**config.mk**
```make
export PLATFORM = ihp-sg13g2
export DESIGN_NAME = bmp_stream_loader
export DESIGN_NICKNAME = d
export VERILOG_FILES = /design/src/rtl/bmp_stream_loader.sv
export SDC_FILE = /design/constraint.sdc
export NUM_CORES = 1
export LEC_CHECK = 0
export ABC_CLOCK_PERIOD_IN_PS = 9700
export BUFFER_PORTS_ARGS = -buffer_cell sg13g2_buf_2
export CORE_MARGIN = 20
export CORE_UTILIZATION = 50
export CTS_CLUSTER_SIZE = 6
export DETAILED_ROUTE_END_ITERATION = 8
export GPL_ROUTABILITY_DRIVEN = 1
export PLACE_DENSITY = 0.69
export SETUP_SLACK_MARGIN = 0.02
export SLEW_MARGIN = 0
export SYNTH_ARGS = -nofsm -noshare
export SYNTH_HDL_FRONTEND = slang
export SYNTH_SLANG_ARGS = --single-unit
```
**constraint.sdc**
```tcl
create_clock -name clk -period 9.7 [get_ports clk]
set_clock_uncertainty 0.2 [all_clocks]
set_input_delay 2.425 -clock clk [delete_from_list [all_inputs] [get_ports clk]]
set_output_delay 2.425 -clock clk [all_outputs]
set_load 0.01 [all_outputs]
```
**src/rtl/bmp_stream_loader.sv**
```systemverilog
// bmp_stream_loader: parses an uncompressed 24/32 bpp BMP byte stream and writes RGB888 pixels
// into a framebuffer. Define BMP_LOADER_CROP_EN to accept oversized images and crop them.
module bmp_stream_loader #(
    parameter int unsigned MAX_WIDTH  = 640,
    parameter int unsigned MAX_HEIGHT = 480,
    parameter int unsigned FB_STRIDE  = 640,
    parameter int unsigned ADDR_WIDTH = 19
) (
    input  logic                  clk,
    input  logic                  rst,
    input  logic                  in_enable,
    input  logic                  in_valid,
    input  logic [7:0]            in_byte,
    output logic                  wr_en,
    output logic [ADDR_WIDTH-1:0] wr_addr,
    output logic [23:0]           wr_data,
    output logic [11:0]           img_width,
    output logic [11:0]           img_height,
    output logic [3:0]            status,
    output logic [2:0]            err_code,
    output logic                  done
);

`ifdef BMP_LOADER_CROP_EN
    localparam int unsigned XW = 32;
    localparam int unsigned YW = 32;
`else
    localparam int unsigned XW = $clog2(MAX_WIDTH + 1);
    localparam int unsigned YW = $clog2(MAX_HEIGHT + 1);
`endif

    localparam logic [ADDR_WIDTH-1:0] STRIDE_A = ADDR_WIDTH'(FB_STRIDE);

    localparam logic [3:0] ST_IDLE = 4'h0;
    localparam logic [3:0] ST_HDR  = 4'h2;
    localparam logic [3:0] ST_LOAD = 4'h3;
    localparam logic [3:0] ST_DONE = 4'h4;
    localparam logic [3:0] ST_ERR  = 4'hE;

    localparam logic [2:0] ERR_MAGIC  = 3'd1;
    localparam logic [2:0] ERR_BPP    = 3'd2;
    localparam logic [2:0] ERR_COMP   = 3'd3;
    localparam logic [2:0] ERR_SIZE   = 3'd4;
    localparam logic [2:0] ERR_OFFSET = 3'd5;
    localparam logic [2:0] ERR_LOST   = 3'd6;

    typedef enum logic [2:0] {
        S_IDLE, S_HEADER, S_SKIP, S_PIXEL, S_PAD, S_DONE, S_ERROR
    } state_t;

    state_t                state;
    logic [31:0]           byte_cnt;
    logic [31:0]           offset_r;
    logic [31:0]           width_r;
    logic [31:0]           height_r;
    logic [15:0]           bpp_r;
    logic [23:0]           comp_r;
    logic                  magic_ok;
    logic                  bpp32;
    logic                  topdown;
    logic [1:0]            pad_len;
    logic [1:0]            pad_cnt;
    logic [1:0]            phase;
    logic [XW-1:0]         x_cnt;
    logic [YW-1:0]         row_cnt;
    logic [ADDR_WIDTH-1:0] row_base;
    logic [7:0]            b_r;
    logic [7:0]            g_r;
    logic [7:0]            r_r;
`ifdef BMP_LOADER_CROP_EN
    logic [YW-1:0]         y_img;
`endif

    logic [31:0] h_abs;
    logic [31:0] comp_full;
    logic [1:0]  lane;
    logic        size_bad;
    logic [2:0]  hdr_err;
    logic        pix_last;
    logic [23:0] pix_data;
    logic        row_end;
    logic        last_row;
    logic        wr_ok;

    // All 32-bit header fields start at an index == 2 mod 4, so the byte lane is idx[1:0]^2.
    assign lane      = byte_cnt[1:0] ^ 2'b10;
    assign h_abs     = height_r[31] ? (32'd0 - height_r) : height_r;
    assign comp_full = {in_byte, comp_r};
    assign pix_last  = (phase == 2'd3) || ((phase == 2'd2) && !bpp32);
    assign pix_data  = (phase == 2'd3) ? {r_r, g_r, b_r} : {in_byte, g_r, b_r};
    assign row_end   = (x_cnt == XW'(width_r - 32'd1));
    assign last_row  = (row_cnt == YW'(h_abs - 32'd1));

`ifdef BMP_LOADER_CROP_EN
    assign size_bad = (width_r == 32'd0) || (h_abs == 32'd0);
    assign wr_ok    = (x_cnt < XW'(MAX_WIDTH)) && (y_img < YW'(MAX_HEIGHT));
`else
    assign size_bad = (width_r == 32'd0) || (h_abs == 32'd0) ||
                      (width_r > 32'(MAX_WIDTH)) || (h_abs > 32'(MAX_HEIGHT));
    assign wr_ok    = 1'b1;
`endif

    // Lowest failing header check, evaluated while byte 33 is on the bus.
    always_comb begin
        hdr_err = 3'd0;
        if (!magic_ok)                                       hdr_err = ERR_MAGIC;
        else if ((bpp_r != 16'd24) && (bpp_r != 16'd32))     hdr_err = ERR_BPP;
        else if (comp_full != 32'd0)                         hdr_err = ERR_COMP;
        else if (size_bad)                                   hdr_err = ERR_SIZE;
        else if (offset_r < 32'd54)                          hdr_err = ERR_OFFSET;
    end

    always_ff @(posedge clk or posedge rst) begin
        if (rst) begin
            state      <= S_IDLE;
            byte_cnt   <= '0;
            offset_r   <= '0;
            width_r    <= '0;
            height_r   <= '0;
            bpp_r      <= '0;
            comp_r     <= '0;
            magic_ok   <= 1'b0;
            bpp32      <= 1'b0;
            topdown    <= 1'b0;
            pad_len    <= '0;
            pad_cnt    <= '0;
            phase      <= '0;
            x_cnt      <= '0;
            row_cnt    <= '0;
            row_base   <= '0;
            b_r        <= '0;
            g_r        <= '0;
            r_r        <= '0;
`ifdef BMP_LOADER_CROP_EN
            y_img      <= '0;
`endif
            wr_en      <= 1'b0;
            wr_addr    <= '0;
            wr_data    <= '0;
            img_width  <= '0;
            img_height <= '0;
            status     <= ST_IDLE;
            err_code   <= '0;
            done       <= 1'b0;
        end else begin
            wr_en <= 1'b0;
            unique case (state)
                S_IDLE: begin
                    byte_cnt <= '0;
                    if (in_valid && in_enable) begin
                        byte_cnt <= 32'd1;
                        magic_ok <= (in_byte == 8'h42);
                        offset_r <= '0;
                        width_r  <= '0;
                        height_r <= '0;
                        bpp_r    <= '0;
                        comp_r   <= '0;
                        state    <= S_HEADER;
                        status   <= ST_HDR;
                    end
                end

                S_HEADER, S_SKIP, S_PIXEL, S_PAD: begin
                    if (!in_enable) begin
                        state    <= S_ERROR;
                        status   <= ST_ERR;
                        err_code <= ERR_LOST;
                    end else if (in_valid) begin
                        byte_cnt <= byte_cnt + 32'd1;
                        if (state == S_HEADER) begin
                            if (byte_cnt == 32'd1)
                                magic_ok <= magic_ok && (in_byte == 8'h4D);
                            if ((byte_cnt >= 32'd10) && (byte_cnt <= 32'd13))
                                offset_r[{lane, 3'b000} +: 8] <= in_byte;
                            if ((byte_cnt >= 32'd18) && (byte_cnt <= 32'd21))
                                width_r[{lane, 3'b000} +: 8] <= in_byte;
                            if ((byte_cnt >= 32'd22) && (byte_cnt <= 32'd25))
                                height_r[{lane, 3'b000} +: 8] <= in_byte;
                            if ((byte_cnt >= 32'd28) && (byte_cnt <= 32'd29))
                                bpp_r[{byte_cnt[0], 3'b000} +: 8] <= in_byte;
                            if ((byte_cnt >= 32'd30) && (byte_cnt <= 32'd32))
                                comp_r[{lane, 3'b000} +: 8] <= in_byte;
                            // Start row is resolved long before the first pixel byte.
                            if (byte_cnt == 32'd26) begin
                                img_width  <= width_r[11:0];
                                img_height <= h_abs[11:0];
                                topdown    <= height_r[31];
                                row_base   <= height_r[31] ? '0 :
                                              ADDR_WIDTH'((h_abs - 32'd1) * 32'(FB_STRIDE));
`ifdef BMP_LOADER_CROP_EN
                                y_img      <= height_r[31] ? '0 : YW'(h_abs - 32'd1);
`endif
                            end
                            if (byte_cnt == 32'd33) begin
                                if (hdr_err != 3'd0) begin
                                    state    <= S_ERROR;
                                    status   <= ST_ERR;
                                    err_code <= hdr_err;
                                end else begin
                                    bpp32   <= (bpp_r == 16'd32);
                                    pad_len <= (bpp_r == 16'd32) ? 2'd0 : width_r[1:0];
                                end
                            end
                            if (byte_cnt == 32'd34) begin
                                state   <= S_SKIP;
                                x_cnt   <= '0;
                                row_cnt <= '0;
                                phase   <= '0;
                            end
                        end else if (state == S_SKIP) begin
                            if (byte_cnt == offset_r - 32'd1) begin
                                state  <= S_PIXEL;
                                status <= ST_LOAD;
                            end
                        end else if (state == S_PAD) begin
                            if (pad_cnt == pad_len - 2'd1)
                                state <= S_PIXEL;
                            else
                                pad_cnt <= pad_cnt + 2'd1;
                        end else if (pix_last) begin
                            phase   <= '0;
                            wr_en   <= wr_ok;
                            wr_data <= pix_data;
                            wr_addr <= row_base + ADDR_WIDTH'(x_cnt);
                            if (row_end) begin
                                x_cnt    <= '0;
                                row_cnt  <= row_cnt + YW'(1);
                                row_base <= topdown ? (row_base + STRIDE_A) : (row_base - STRIDE_A);
`ifdef BMP_LOADER_CROP_EN
                                y_img    <= topdown ? (y_img + YW'(1)) : (y_img - YW'(1));
`endif
                                if (last_row) begin
                                    state  <= S_DONE;
                                    status <= ST_DONE;
                                    done   <= 1'b1;
                                end else if (pad_len != 2'd0) begin
                                    state   <= S_PAD;
                                    pad_cnt <= '0;
                                end
                            end else begin
                                x_cnt <= x_cnt + XW'(1);
                            end
                        end else begin
                            phase <= phase + 2'd1;
                            case (phase)
                                2'd0:    b_r <= in_byte;
                                2'd1:    g_r <= in_byte;
                                default: r_r <= in_byte;
                            endcase
                        end
                    end
                end

                default: begin
                    // DONE and ERROR hold until reset.
                end
            endcase
        end
    end

endmodule

```
**ihp-sg13g2_excerpts/config.mk**
```make
# From ihp-sg13g2/config.mk (excerpt)
# The design's config.mk overrides what is set with ?=.
export DONT_USE_CELLS += \
sg13g2_lgcp_1 \
sg13g2_sighold \
sg13g2_slgcp_1 \
sg13g2_dfrbp_2
export IO_PLACER_V ?= Metal2
export IO_PLACER_H ?= Metal3
export MIN_ROUTING_LAYER    ?= Metal2
export MAX_ROUTING_LAYER    ?= Metal5
```
**ihp-sg13g2_excerpts/tech.lef**
```lef
# From ihp-sg13g2/lef/sg13g2_tech.lef (excerpt)
LAYER Metal2
  TYPE ROUTING ;
  DIRECTION VERTICAL ;
  PITCH 0.48 ;
  WIDTH 0.20 ;
END Metal2
LAYER Metal3
  TYPE ROUTING ;
  DIRECTION HORIZONTAL ;
  PITCH 0.42 ;
  WIDTH 0.20 ;
END Metal3
LAYER Metal4
  TYPE ROUTING ;
  DIRECTION VERTICAL ;
  PITCH 0.48 ;
  WIDTH 0.20 ;
END Metal4
LAYER Metal5
  TYPE ROUTING ;
  DIRECTION HORIZONTAL ;
  PITCH 0.42 ;
  WIDTH 0.20 ;
END Metal5
# From ihp-sg13g2/lef/sg13g2_stdcell.lef (excerpt)
SITE CoreSite
  CLASS CORE ;
  SIZE 0.48 BY 3.78 ;
END CoreSite
```
**ihp-sg13g2_excerpts/setRC.tcl**
```tcl
# From ihp-sg13g2/setRC.tcl (excerpt)
# Resistance in kohm and capacitance in pF, per um of wire. Final timing uses extracted values instead.
set_layer_rc -layer Metal2 -resistance 2.53519E-03 -capacitance 1.69121E-04
set_layer_rc -layer Metal3 -resistance 1.54329E-03 -capacitance 1.82832E-04
set_layer_rc -layer Metal4 -resistance 6.31424E-04 -capacitance 1.66454E-04
set_layer_rc -layer Metal5 -resistance 6.84051E-04 -capacitance 8.57431E-05
set_wire_rc -signal -resistance 2.07259E-03 -capacitance 1.73072E-04
set_wire_rc -clock -resistance 2.48603E-03 -capacitance 1.44812E-04
```
**ihp-sg13g2_excerpts/cells.lib**
```liberty
/* An excerpt, not the whole library; the values are those that the flow read. Cells: for some kinds
   of gate, the type with the most total area after synthesis (run 1). It also covers part of the
   worst setup path after synthesis (run 1). Delay tables are given for some arcs of that path, cut
   to the rows and columns near its slews and loads. Of an arc's conditions, only those that set its
   delay on the path are kept. Further tables are examples, with their first few index points only.
   Other cells, attributes and tables are omitted. */
/* ihp-sg13g2/lib/sg13g2_stdcell_typ_1p20V_25C.lib */
library (sg13g2_stdcell_typ_1p20V_25C) {
  delay_model : table_lookup;
  capacitive_load_unit (1,pf);
  leakage_power_unit : "1pW";
  time_unit : "1ns";
  voltage_unit : "1V";
  nom_temperature : 25;
  nom_voltage : 1.2;
  operating_conditions (sg13g2_stdcell_typ_1p20V_25C) {
    process : 1;
    temperature : 25;
    voltage : 1.2;
  }
  power_lut_template (POWER_7x7ds1) {
    variable_1 : input_transition_time;
    variable_2 : total_output_net_capacitance;
  }
  lu_table_template (TIMING_DELAY_7x7ds1) {
    variable_1 : input_net_transition;
    variable_2 : total_output_net_capacitance;
  }
  power_lut_template (passive_POWER_7x1ds1) {
    variable_1 : input_transition_time;
  }
  cell (sg13g2_a21o_1) {
    area : 12.7008;
    pin (X) {
      direction : "output";
      function : "((A1*A2)+B1)";
      timing () {
        related_pin : "A2";
        timing_sense : positive_unate;
        timing_type : combinational;
        when : "!B1";
        cell_rise (TIMING_DELAY_7x7ds1) {
          index_1 ("0.0186, 0.0966, 0.174");
          index_2 ("0.001, 0.0234");
          values ( \
            "0.0846909, 0.155278", \
            "0.117911, 0.188922", \
            "0.142171, 0.214277" \
          );
        }
      }
    }
    pin (A1) {
      direction : "input";
      capacitance : 0.00271758;
    }
    pin (A2) {
      direction : "input";
      capacitance : 0.00280734;
    }
    pin (B1) {
      direction : "input";
      capacitance : 0.00263163;
    }
  }
  cell (sg13g2_buf_1) {
    area : 7.2576;
    cell_leakage_power : 110.317;
    pin (X) {
      direction : "output";
      function : "A";
      timing () {
        related_pin : "A";
        timing_sense : positive_unate;
        timing_type : combinational;
        cell_fall (TIMING_DELAY_7x7ds1) {
          index_1 ("0.0186, 0.0966");
          index_2 ("0.001, 0.0234");
          values ( \
            "0.0526983, 0.107891", \
            "0.0854813, 0.142136" \
          );
        }
      }
    }
    pin (A) {
      direction : "input";
      capacitance : 0.00226339;
    }
  }
  cell (sg13g2_buf_2) {
    area : 9.072;
    pin (X) {
      direction : "output";
      function : "A";
      timing () {
        related_pin : "A";
        timing_sense : positive_unate;
        timing_type : combinational;
        cell_rise (TIMING_DELAY_7x7ds1) {
          index_1 ("0.0186, 0.0966");
          index_2 ("0.001, 0.0468");
          values ( \
            "0.0560683, 0.126202", \
            "0.0935084, 0.164723" \
          );
        }
      }
    }
    pin (A) {
      direction : "input";
      capacitance : 0.00261926;
    }
  }
  cell (sg13g2_dfrbpq_1) {
    area : 48.9888;
    cell_leakage_power : 510.516;
    pin (Q) {
      direction : "output";
      function : "IQ";
    }
    pin (CLK) {
      direction : "input";
      capacitance : 0.00276968;
      internal_power () {
        rise_power (passive_POWER_7x1ds1) {
          index_1 ("0.0186, 0.0966");
          values ( \
            "0.0110468, 0.0106605" \
          );
        }
      }
    }
    pin (D) {
      direction : "input";
      capacitance : 0.00141962;
    }
    pin (RESET_B) {
      direction : "input";
      capacitance : 0.00508666;
    }
    ff (IQ,IQN) {
      clear : "RESET_B'";
      clocked_on : "CLK";
      next_state : "D";
    }
  }
  cell (sg13g2_mux2_1) {
    area : 18.144;
    cell_leakage_power : 246.339;
    pin (X) {
      direction : "output";
      function : "(!S*A0)+(S*A1)";
      internal_power () {
        related_pin : "S";
        rise_power (POWER_7x7ds1) {
          index_1 ("0.0186, 0.0966, 0.174");
          index_2 ("0.001, 0.0234, 0.039");
          values ( \
            "0.00907677, 0.00945737, 0.00948487", \
            "0.00898543, 0.00934673, 0.00940513", \
            "0.00895423, 0.00924473, 0.00930633" \
          );
        }
      }
    }
    pin (A0) {
      direction : "input";
      capacitance : 0.00278055;
    }
    pin (A1) {
      direction : "input";
      capacitance : 0.00288461;
    }
    pin (S) {
      direction : "input";
      capacitance : 0.00505031;
    }
  }
  cell (sg13g2_nand3_1) {
    area : 9.072;
    pin (Y) {
      direction : "output";
      function : "!(A*B*C)";
      timing () {
        related_pin : "C";
        timing_sense : negative_unate;
        timing_type : combinational;
        cell_fall (TIMING_DELAY_7x7ds1) {
          index_1 ("0.0186, 0.0966, 0.174");
          index_2 ("0.001, 0.0234, 0.039");
          values ( \
            "0.0571511, 0.192513, 0.285443", \
            "0.0828929, 0.223763, 0.317191", \
            "0.099889, 0.250183, 0.344842" \
          );
        }
      }
    }
    pin (A) {
      direction : "input";
      capacitance : 0.00287977;
    }
    pin (B) {
      direction : "input";
      capacitance : 0.00300949;
    }
    pin (C) {
      direction : "input";
      capacitance : 0.00297917;
    }
  }
  cell (sg13g2_nor4_1) {
    area : 10.8864;
    pin (Y) {
      direction : "output";
      function : "!(A+B+C+D)";
      timing () {
        related_pin : "A";
        timing_sense : negative_unate;
        timing_type : combinational;
        cell_rise (TIMING_DELAY_7x7ds1) {
          index_1 ("0.0186, 0.0966, 0.174");
          index_2 ("0.001, 0.0234");
          values ( \
            "0.11587, 0.382602", \
            "0.141161, 0.408673", \
            "0.158012, 0.427982" \
          );
        }
      }
    }
    pin (A) {
      direction : "input";
      capacitance : 0.00298675;
    }
    pin (B) {
      direction : "input";
      capacitance : 0.003003;
    }
    pin (C) {
      direction : "input";
      capacitance : 0.00297233;
    }
    pin (D) {
      direction : "input";
      capacitance : 0.00283259;
    }
  }
  cell (sg13g2_o21ai_1) {
    area : 9.072;
    cell_leakage_power : 126.64;
    pin (Y) {
      direction : "output";
      function : "!((A1+A2)*B1)";
      timing () {
        related_pin : "A2";
        timing_sense : negative_unate;
        timing_type : combinational;
        cell_rise (TIMING_DELAY_7x7ds1) {
          index_1 ("0.0186, 0.0966");
          index_2 ("0.001, 0.0234");
          values ( \
            "0.0584838, 0.216364", \
            "0.0878974, 0.251992" \
          );
        }
      }
    }
    pin (A1) {
      direction : "input";
      capacitance : 0.00337155;
    }
    pin (A2) {
      direction : "input";
      capacitance : 0.0033406;
    }
    pin (B1) {
      direction : "input";
      capacitance : 0.00320963;
    }
  }
}
```
Use of the excerpt's cells after synthesis (run 1)
Cells by type: dfrbpq_1 (number 311, total area 15235.5 µm²); mux2_1 (number 201, total area 3646.9 µm²); o21ai_1 (number 194, total area 1760.0 µm²); buf_1 (number 182, total area 1320.9 µm²); nand3_1 (number 79, total area 716.7 µm²); buf_2 (number 76, total area 689.5 µm²); nor4_1 (number 49, total area 533.4 µm²); a21o_1 (number 32, total area 406.4 µm²); other types (28) (number 1024, total area 10099.7 µm²); all cells (number 2148, total area 34409.1 µm²).

Worst setup path after synthesis (run 1), arc by arc
No wires, ideal clock.

Kind: input-to-reg. Input arrival: 2.4250 ns.

Arc by arc: buf_1 (pins A -> X, transitions fall -> fall, input transition 0.0000 ns, fanout 4, load capacitance 0.0108 pF, cell delay 0.0690 ns); nor4_1 (pins A -> Y, transitions fall -> rise, input transition 0.0426 ns, fanout 1, load capacitance 0.0031 pF, cell delay 0.1492 ns); nand4_1 (pins C -> Y, transitions rise -> fall, input transition 0.1162 ns, fanout 1, load capacitance 0.0028 pF, cell delay 0.1244 ns); nor3_1 (pins C -> Y, transitions fall -> rise, input transition 0.0834 ns, fanout 3, load capacitance 0.0092 pF, cell delay 0.1511 ns); nand3_1 (pins C -> Y, transitions rise -> fall, input transition 0.1596 ns, fanout 2, load capacitance 0.0059 pF, cell delay 0.1294 ns); nor2_1 (pins A -> Y, transitions fall -> rise, input transition 0.0831 ns, fanout 2, load capacitance 0.0062 pF, cell delay 0.0937 ns); nand3_1 (pins B -> Y, transitions rise -> fall, input transition 0.0755 ns, fanout 1, load capacitance 0.0026 pF, cell delay 0.0822 ns); buf_2 (pins A -> X, transitions fall -> fall, input transition 0.0678 ns, fanout 4, load capacitance 0.0144 pF, cell delay 0.1021 ns); o21ai_1 (pins A2 -> Y, transitions fall -> rise, input transition 0.0365 ns, fanout 1, load capacitance 0.0027 pF, cell delay 0.0770 ns); buf_2 (pins A -> X, transitions rise -> rise, input transition 0.0658 ns, fanout 6, load capacitance 0.0180 pF, cell delay 0.1050 ns); a21o_1 (pins A2 -> X, transitions rise -> rise, input transition 0.0495 ns, fanout 1, load capacitance 0.0030 pF, cell delay 0.1041 ns); nor3_1 (pins C -> Y, transitions rise -> fall, input transition 0.0302 ns, fanout 1, load capacitance 0.0014 pF, cell delay 0.0284 ns).

Arrival time: 3.6406 ns. Data required time: 9.3759 ns. Setup slack: 5.7353 ns.

==> results of run 1 <==
==> placed cells by master, fill, tap and decap left out, types with 14 or more instances in the layout <==
cell type / count
inv_1: 71
nand4_1: 35
nand2_1: 126
dfrbpq_1: 311
xnor2_1: 65
nor2b_1: 37
xor2_1: 41
o21ai_1: 194
nor4_1: 49
or4_1: 17
buf_1: 170
a221oi_1: 16
nand2b_1: 33
or2_1: 23
and2_1: 84
buf_2: 87
nand3b_1: 14
buf_16: 56
a21o_1: 32
nand3_1: 79
mux2_1: 201
a21oi_1: 113
a22oi_1: 27
nor3_1: 70
nor2_1: 156
==> area by class of cell <==
type / count / area, µm²
multi-input combinational: 1470 / 16100
fill: 3647 / 30900
inverter: 71 / 388
clock inverter: 1 / 5.44
timing repair buffer: 257 / 2020
sequential: 311 / 15200
clock buffer: 65 / 2750
==> report_power, final <==
group,switching (µW),internal (µW)
registers,3.33,1720
logic,32.1,12.5
clock network,418,899
==> through the flow <==
| step | total power, µW | cells | worst slack, ns | utilization [%] |
|---|---|---|---|---|
| after CTS | 3090 | 2175 | 5.24 | 54.2 |
| final | 3090 | 2175 | 5.25 | 54.2 |
| after global placement | 1780 | 2109 | 5.06 | 50.1 |
| after global routing | 3140 | 2175 | 5.12 | 54.2 |
| after floorplan | 1790 | 2148 | 1.62 | - |
| after detailed placement | 1780 | 2109 | 4.93 | 50.1 |
==> sequential cells by signal, indices dropped and copies added (netlist names), 9 cells and up <==
signal,flops
byte_cnt,32
height_r,32
offset_r,32
width_r,32
comp_r,24
wr_data,24
wr_addr,19
bpp_r,16
img_height,12
img_width,12
row_base,12
x_cnt,10
row_cnt,9
==> how the worst min path moves through the flow <==
stage / start / end
after CTS: img_height[5] / img_height[5]
final: img_height[5] / img_height[5]
after detailed placement: img_height[5] / img_height[5]
after global placement: img_height[0] / img_height[0]
after floorplan: bpp_r[7] / bpp_r[7]
after global routing: img_width[0] / img_width[0]
==> worst max-delay path: stages <==
cell and delay [ns]:
buf_2 0.06, inv_1 0.13, buf_1 0.24, buf_1 0.28
buf_1 0.23, buf_1 0.22, buf_1 0.19, buf_1 0.18
buf_1 0.20, buf_1 0.24
==> metal layers <==
metal / track usage, % / share of wire, % / vias to the layer above
Metal3: 14.5 / 42 / 528
Metal2: 24.8 / 53 / 7106
Metal5: 0 / 0.012 / -
Metal4: 0.432 / 4.9 / 4
Metal1: - / - / 7597
==> logic make-up after synthesis <==
logic type | after synthesis | share of synthesized area [%]
AND/OR/NAND/NOR | 780 | 20.9
AO/OA/AOI/OAI | 383 | 10.8
buffers and inverters | 367 | 8.92
flip-flops | 311 | 44.3
multiplexers | 201 | 10.6
XOR/XNOR | 106 | 4.47
==> out/qor.yml, run 1 <==
grt_usage_pct: 9.66
ys_top_cells_by_count: "dfrbpq_1 (311), mux2_1 (201), o21ai_1 (194)"
peakVddDrop_uv: 1440
cp-start-kind: "input pin"
synthTopCellsByArea: "dfrbpq_1 (44%), mux2_1 (11%), o21ai_1 (5.1%)"
min_period_ns: 4.45
via_per_inst: 7.00
yosysMostFrequentCell: "dfrbpq_1"
drv_fanout: 0
route.metal3.wl_um: 28800
setup_viol: 0
dpl.hpwl_um: 53000
nets: 2184
rsz0062_at_grt: "false"
core_um2: 67400
grt_overflow: 0
worstSetupEndpointType: "async pin"
syn_inst: 2148
diodes: 0
die_h_um: 302
reg2reg_slack_ns: 6.70
dpl-instance-area_um2: 33800
metal2_length_um: 36700
postCtsSetupBuffers: 0
cp_max_fo: 8
hold_depth: 2
synth_seq_cells: 311
cts_made_buffers: 61
grt_max_degree: 9
powerDensity_nw_per_um2: 84.6
relSlewSlack_pct: 70.4
clk_latency_ns: 0.35
rows: 68
synth_ff_type: "dfrbpq_1"
area_growth_syn_to_layout_pct: 6.11
timing.rr.end: "img_height[6]"
holdBufCountCts: 0
arrival_ns: 4.41
synth.largest_area_cell: "dfrbpq_1"
synth_nets: 2160
n_tap_cell: 0
wl_metal4_um: 3370
gp_congestion: 0.491
drt_pass1_iterations: 5
ys_warn_count: 1
htreeDepth: 3
boundaryPins: 88
vias: 15200
yosysSeqAreaShare_pct: 44.3
drt_iter0_drc: 1119
synth_top_area_share_pct: 44.3
cts_max_path_buffers: 3
setup_tns_ns: 0
drc: 0
reg2reg_depth: 11
syn_area_um2: 34400
dieArea_um2: 91400
worstReg2RegStart: "byte_cnt[11]"
grt_pass1_vias: 15100
avgSynthCellArea_um2: 16.0
finalMaxSlewViolations: 0
root_buffer: "buf_8"
fmax_ghz: 0.225
wl_per_cell_um: 31.7
hold_viol: 0
endpoint: "row_cnt[4]"
antenna_found_initial: 0
tightest_slew_ns: 0.743
synth.distinct_cells: 36
cts.clk_slew.worst_paths_ns: 0.02
drive_gt1_share_pct: 8.09
routed_wl_um: 68900
critPathLaunch: "rst"
io_buffers: 87
cts_tree: "built"
cts_repair_resize_count: 0
outcome: "completed"
hp-class: "reg -> reg"
final_area_um2: 36500
grt_pass1_wl_um: 105000
crit_type: "in -> async"
die-width_um: 302
clock-sinks: 311
fin_crit_sh_pct: 45.9
leakagePower_uw: 2.15
antenna_left: 0
start_util_pct: 51.1
hold_ws_ns: 0.0795
cp.required_ns: 9.66
max_cap_viol_count: 0
Note: power is estimated with default switching activity, not from simulation.
==> run 2, diff against run 1 <==
ABC_CLOCK_PERIOD_IN_PS = 4320   (was 9700)
clock period = 4.32 ns   (was 9.7 ns; I/O delays follow)
==> out/qor.yml, run 2 (same netlist as run 1, synthesis figures left out) <==
setup_ws_ns: 1.42
antenna_left: 0
setup_tns_ns: 0
grt_max_degree: 9
grt_pass1_vias: 14900
drive_gt1_share_pct: 8.13
reg2reg_depth: 12
drv_fanout: 0
route.metal3.wl_um: 29700
relSlewSlack_pct: 68.8
postLayoutCoreUtil_pct: 54.2
final_cell_mix: "dfrbpq_1 (311), mux2_1 (201), o21ai_1 (194), buf_1 (173), nor2_1 (156)"
leakagePower_uw: 2.16
peakVddDrop_uv: 5340
final_common_cell: "dfrbpq_1"
root_buffer: "buf_8"
arrival_ns: 2.91
wl_metal4_um: 3550
wl_per_cell_um: 31.9
io_buffers: 87
grt_usage_pct: 9.74
vias: 15400
n_tap_cell: 0
dieArea_um2: 91400
final_cells: 2178
worstSetupEndpointType: "register"
rsz0062_at_grt: "false"
cts_repair_resize_count: 0
critPathLaunch: "in_valid"
htreeDepth: 3
via_per_inst: 7.06
powerDensity_nw_per_um2: 190
cts_max_path_buffers: 3
grt_overflow: 0
start_util_pct: 51.1
outcome: "completed"
worst_path_most_repeated_cell: "buf_1"
die-width_um: 302
finalMaxSlewViolations: 0
drt_pass1_iterations: 5
min_period_ns: 2.90
fin_crit_sh_pct: 67.1
rows: 68
drc: 0
pre_cts_ws_ns: 1.08
reg2reg_slack_ns: 1.52
core_um2: 67400
area_growth_syn_to_layout_pct: 6.17
hold_viol: 0
setup_viol: 0
crit_path_cell_trace: "buf_2 -> nand2_1 -> nor2_1 -> nand2_1 -> nor2_1 -> buf_1 -> buf_1 -> buf_1 -> buf_1 -> nor2_1 -> a21oi_1"
metal2_length_um: 36200
clk_latency_ns: 0.34
dp_cells: 2112
p_total_uw: 6940
fmax_ghz: 0.345
diodes: 0
endpoint: "wr_addr[17]"
gp_congestion: 0.472
cts_made_buffers: 61
cpPeakStageDelay_ns: 0.25
top_layer_used: "Metal5"
cp-start-kind: "input pin"
timing.rr.end: "bpp_r[8]"
max_cap_viol_count: 0
cp_max_fo: 8
drt_iter0_drc: 977
hp-class: "reg -> reg"
grt_pass1_wl_um: 106000
cp.required_ns: 4.33
tightest_slew_ns: 0.782
boundaryPins: 88
cts.clk_slew.worst_paths_ns: 0.02
postCtsSetupBuffers: 0
hold_depth: 2
cts_tree: "built"
nets: 2187
die_h_um: 302
routed_wl_um: 69400
clock-sinks: 311
dpl.hpwl_um: 53700
crit_type: "in -> reg"
crit_path_top_delay_cell: "nor2_1"
antenna_found_initial: 0
holdBufCountCts: 0
worstReg2RegStart: "state[0]"
-- run 2: critical path: cells and delay by family --
kind,cells,cell delay [ns]
AOI/OAI and AO/OA,1,0.06
buffers and inverters,5,0.87
and+or+nand+nor,5,0.89
-- run 2: per-layer routing --
layer	GRT usage (%)	vias up
Metal1	-	7608
Metal2	24.8	7221
Metal3	14.9	532
Metal4	0.211	9
Metal5	0	-
-- run 2: how the worst min path moves through the flow --
stage / startpoint / end
after CTS: img_height[8] / img_height[8]
after global routing: img_height[5] / img_height[5]
final: img_height[8] / img_height[8]
after detailed placement: img_width[0] / img_width[0]
after floorplan: bpp_r[7] / bpp_r[7]
after global placement: img_height[6] / img_height[6]
-- run 2: stage by stage --
stage / hold slack (ns) / instance area (µm²)
floorplan: 0.0768 / 34400
global placement: 0.0719 / 33800
detailed placement: 0.0758 / 33800
CTS: 0.0832 / 36500
global route: 0.0960 / 36500
finish: 0.0777 / 36500
-- run 2: final cells by class --
type / instances / area [µm²]
flip-flops and latches: 311 / 15200
multi-input cells: 1470 / 16100
fillers: 3641 / 30800
repair buffers: 260 / 2040
clock inverters: 1 / 5.44
clock buffers: 65 / 2750
inverters: 71 / 390
-- run 2: power breakdown --
group,switching (µW),internal [µW],total (µW)
combinational,73.6,28.0,102
sequential,7.53,3860,3870
clock,946,2020,2970
total,1030,5910,6940
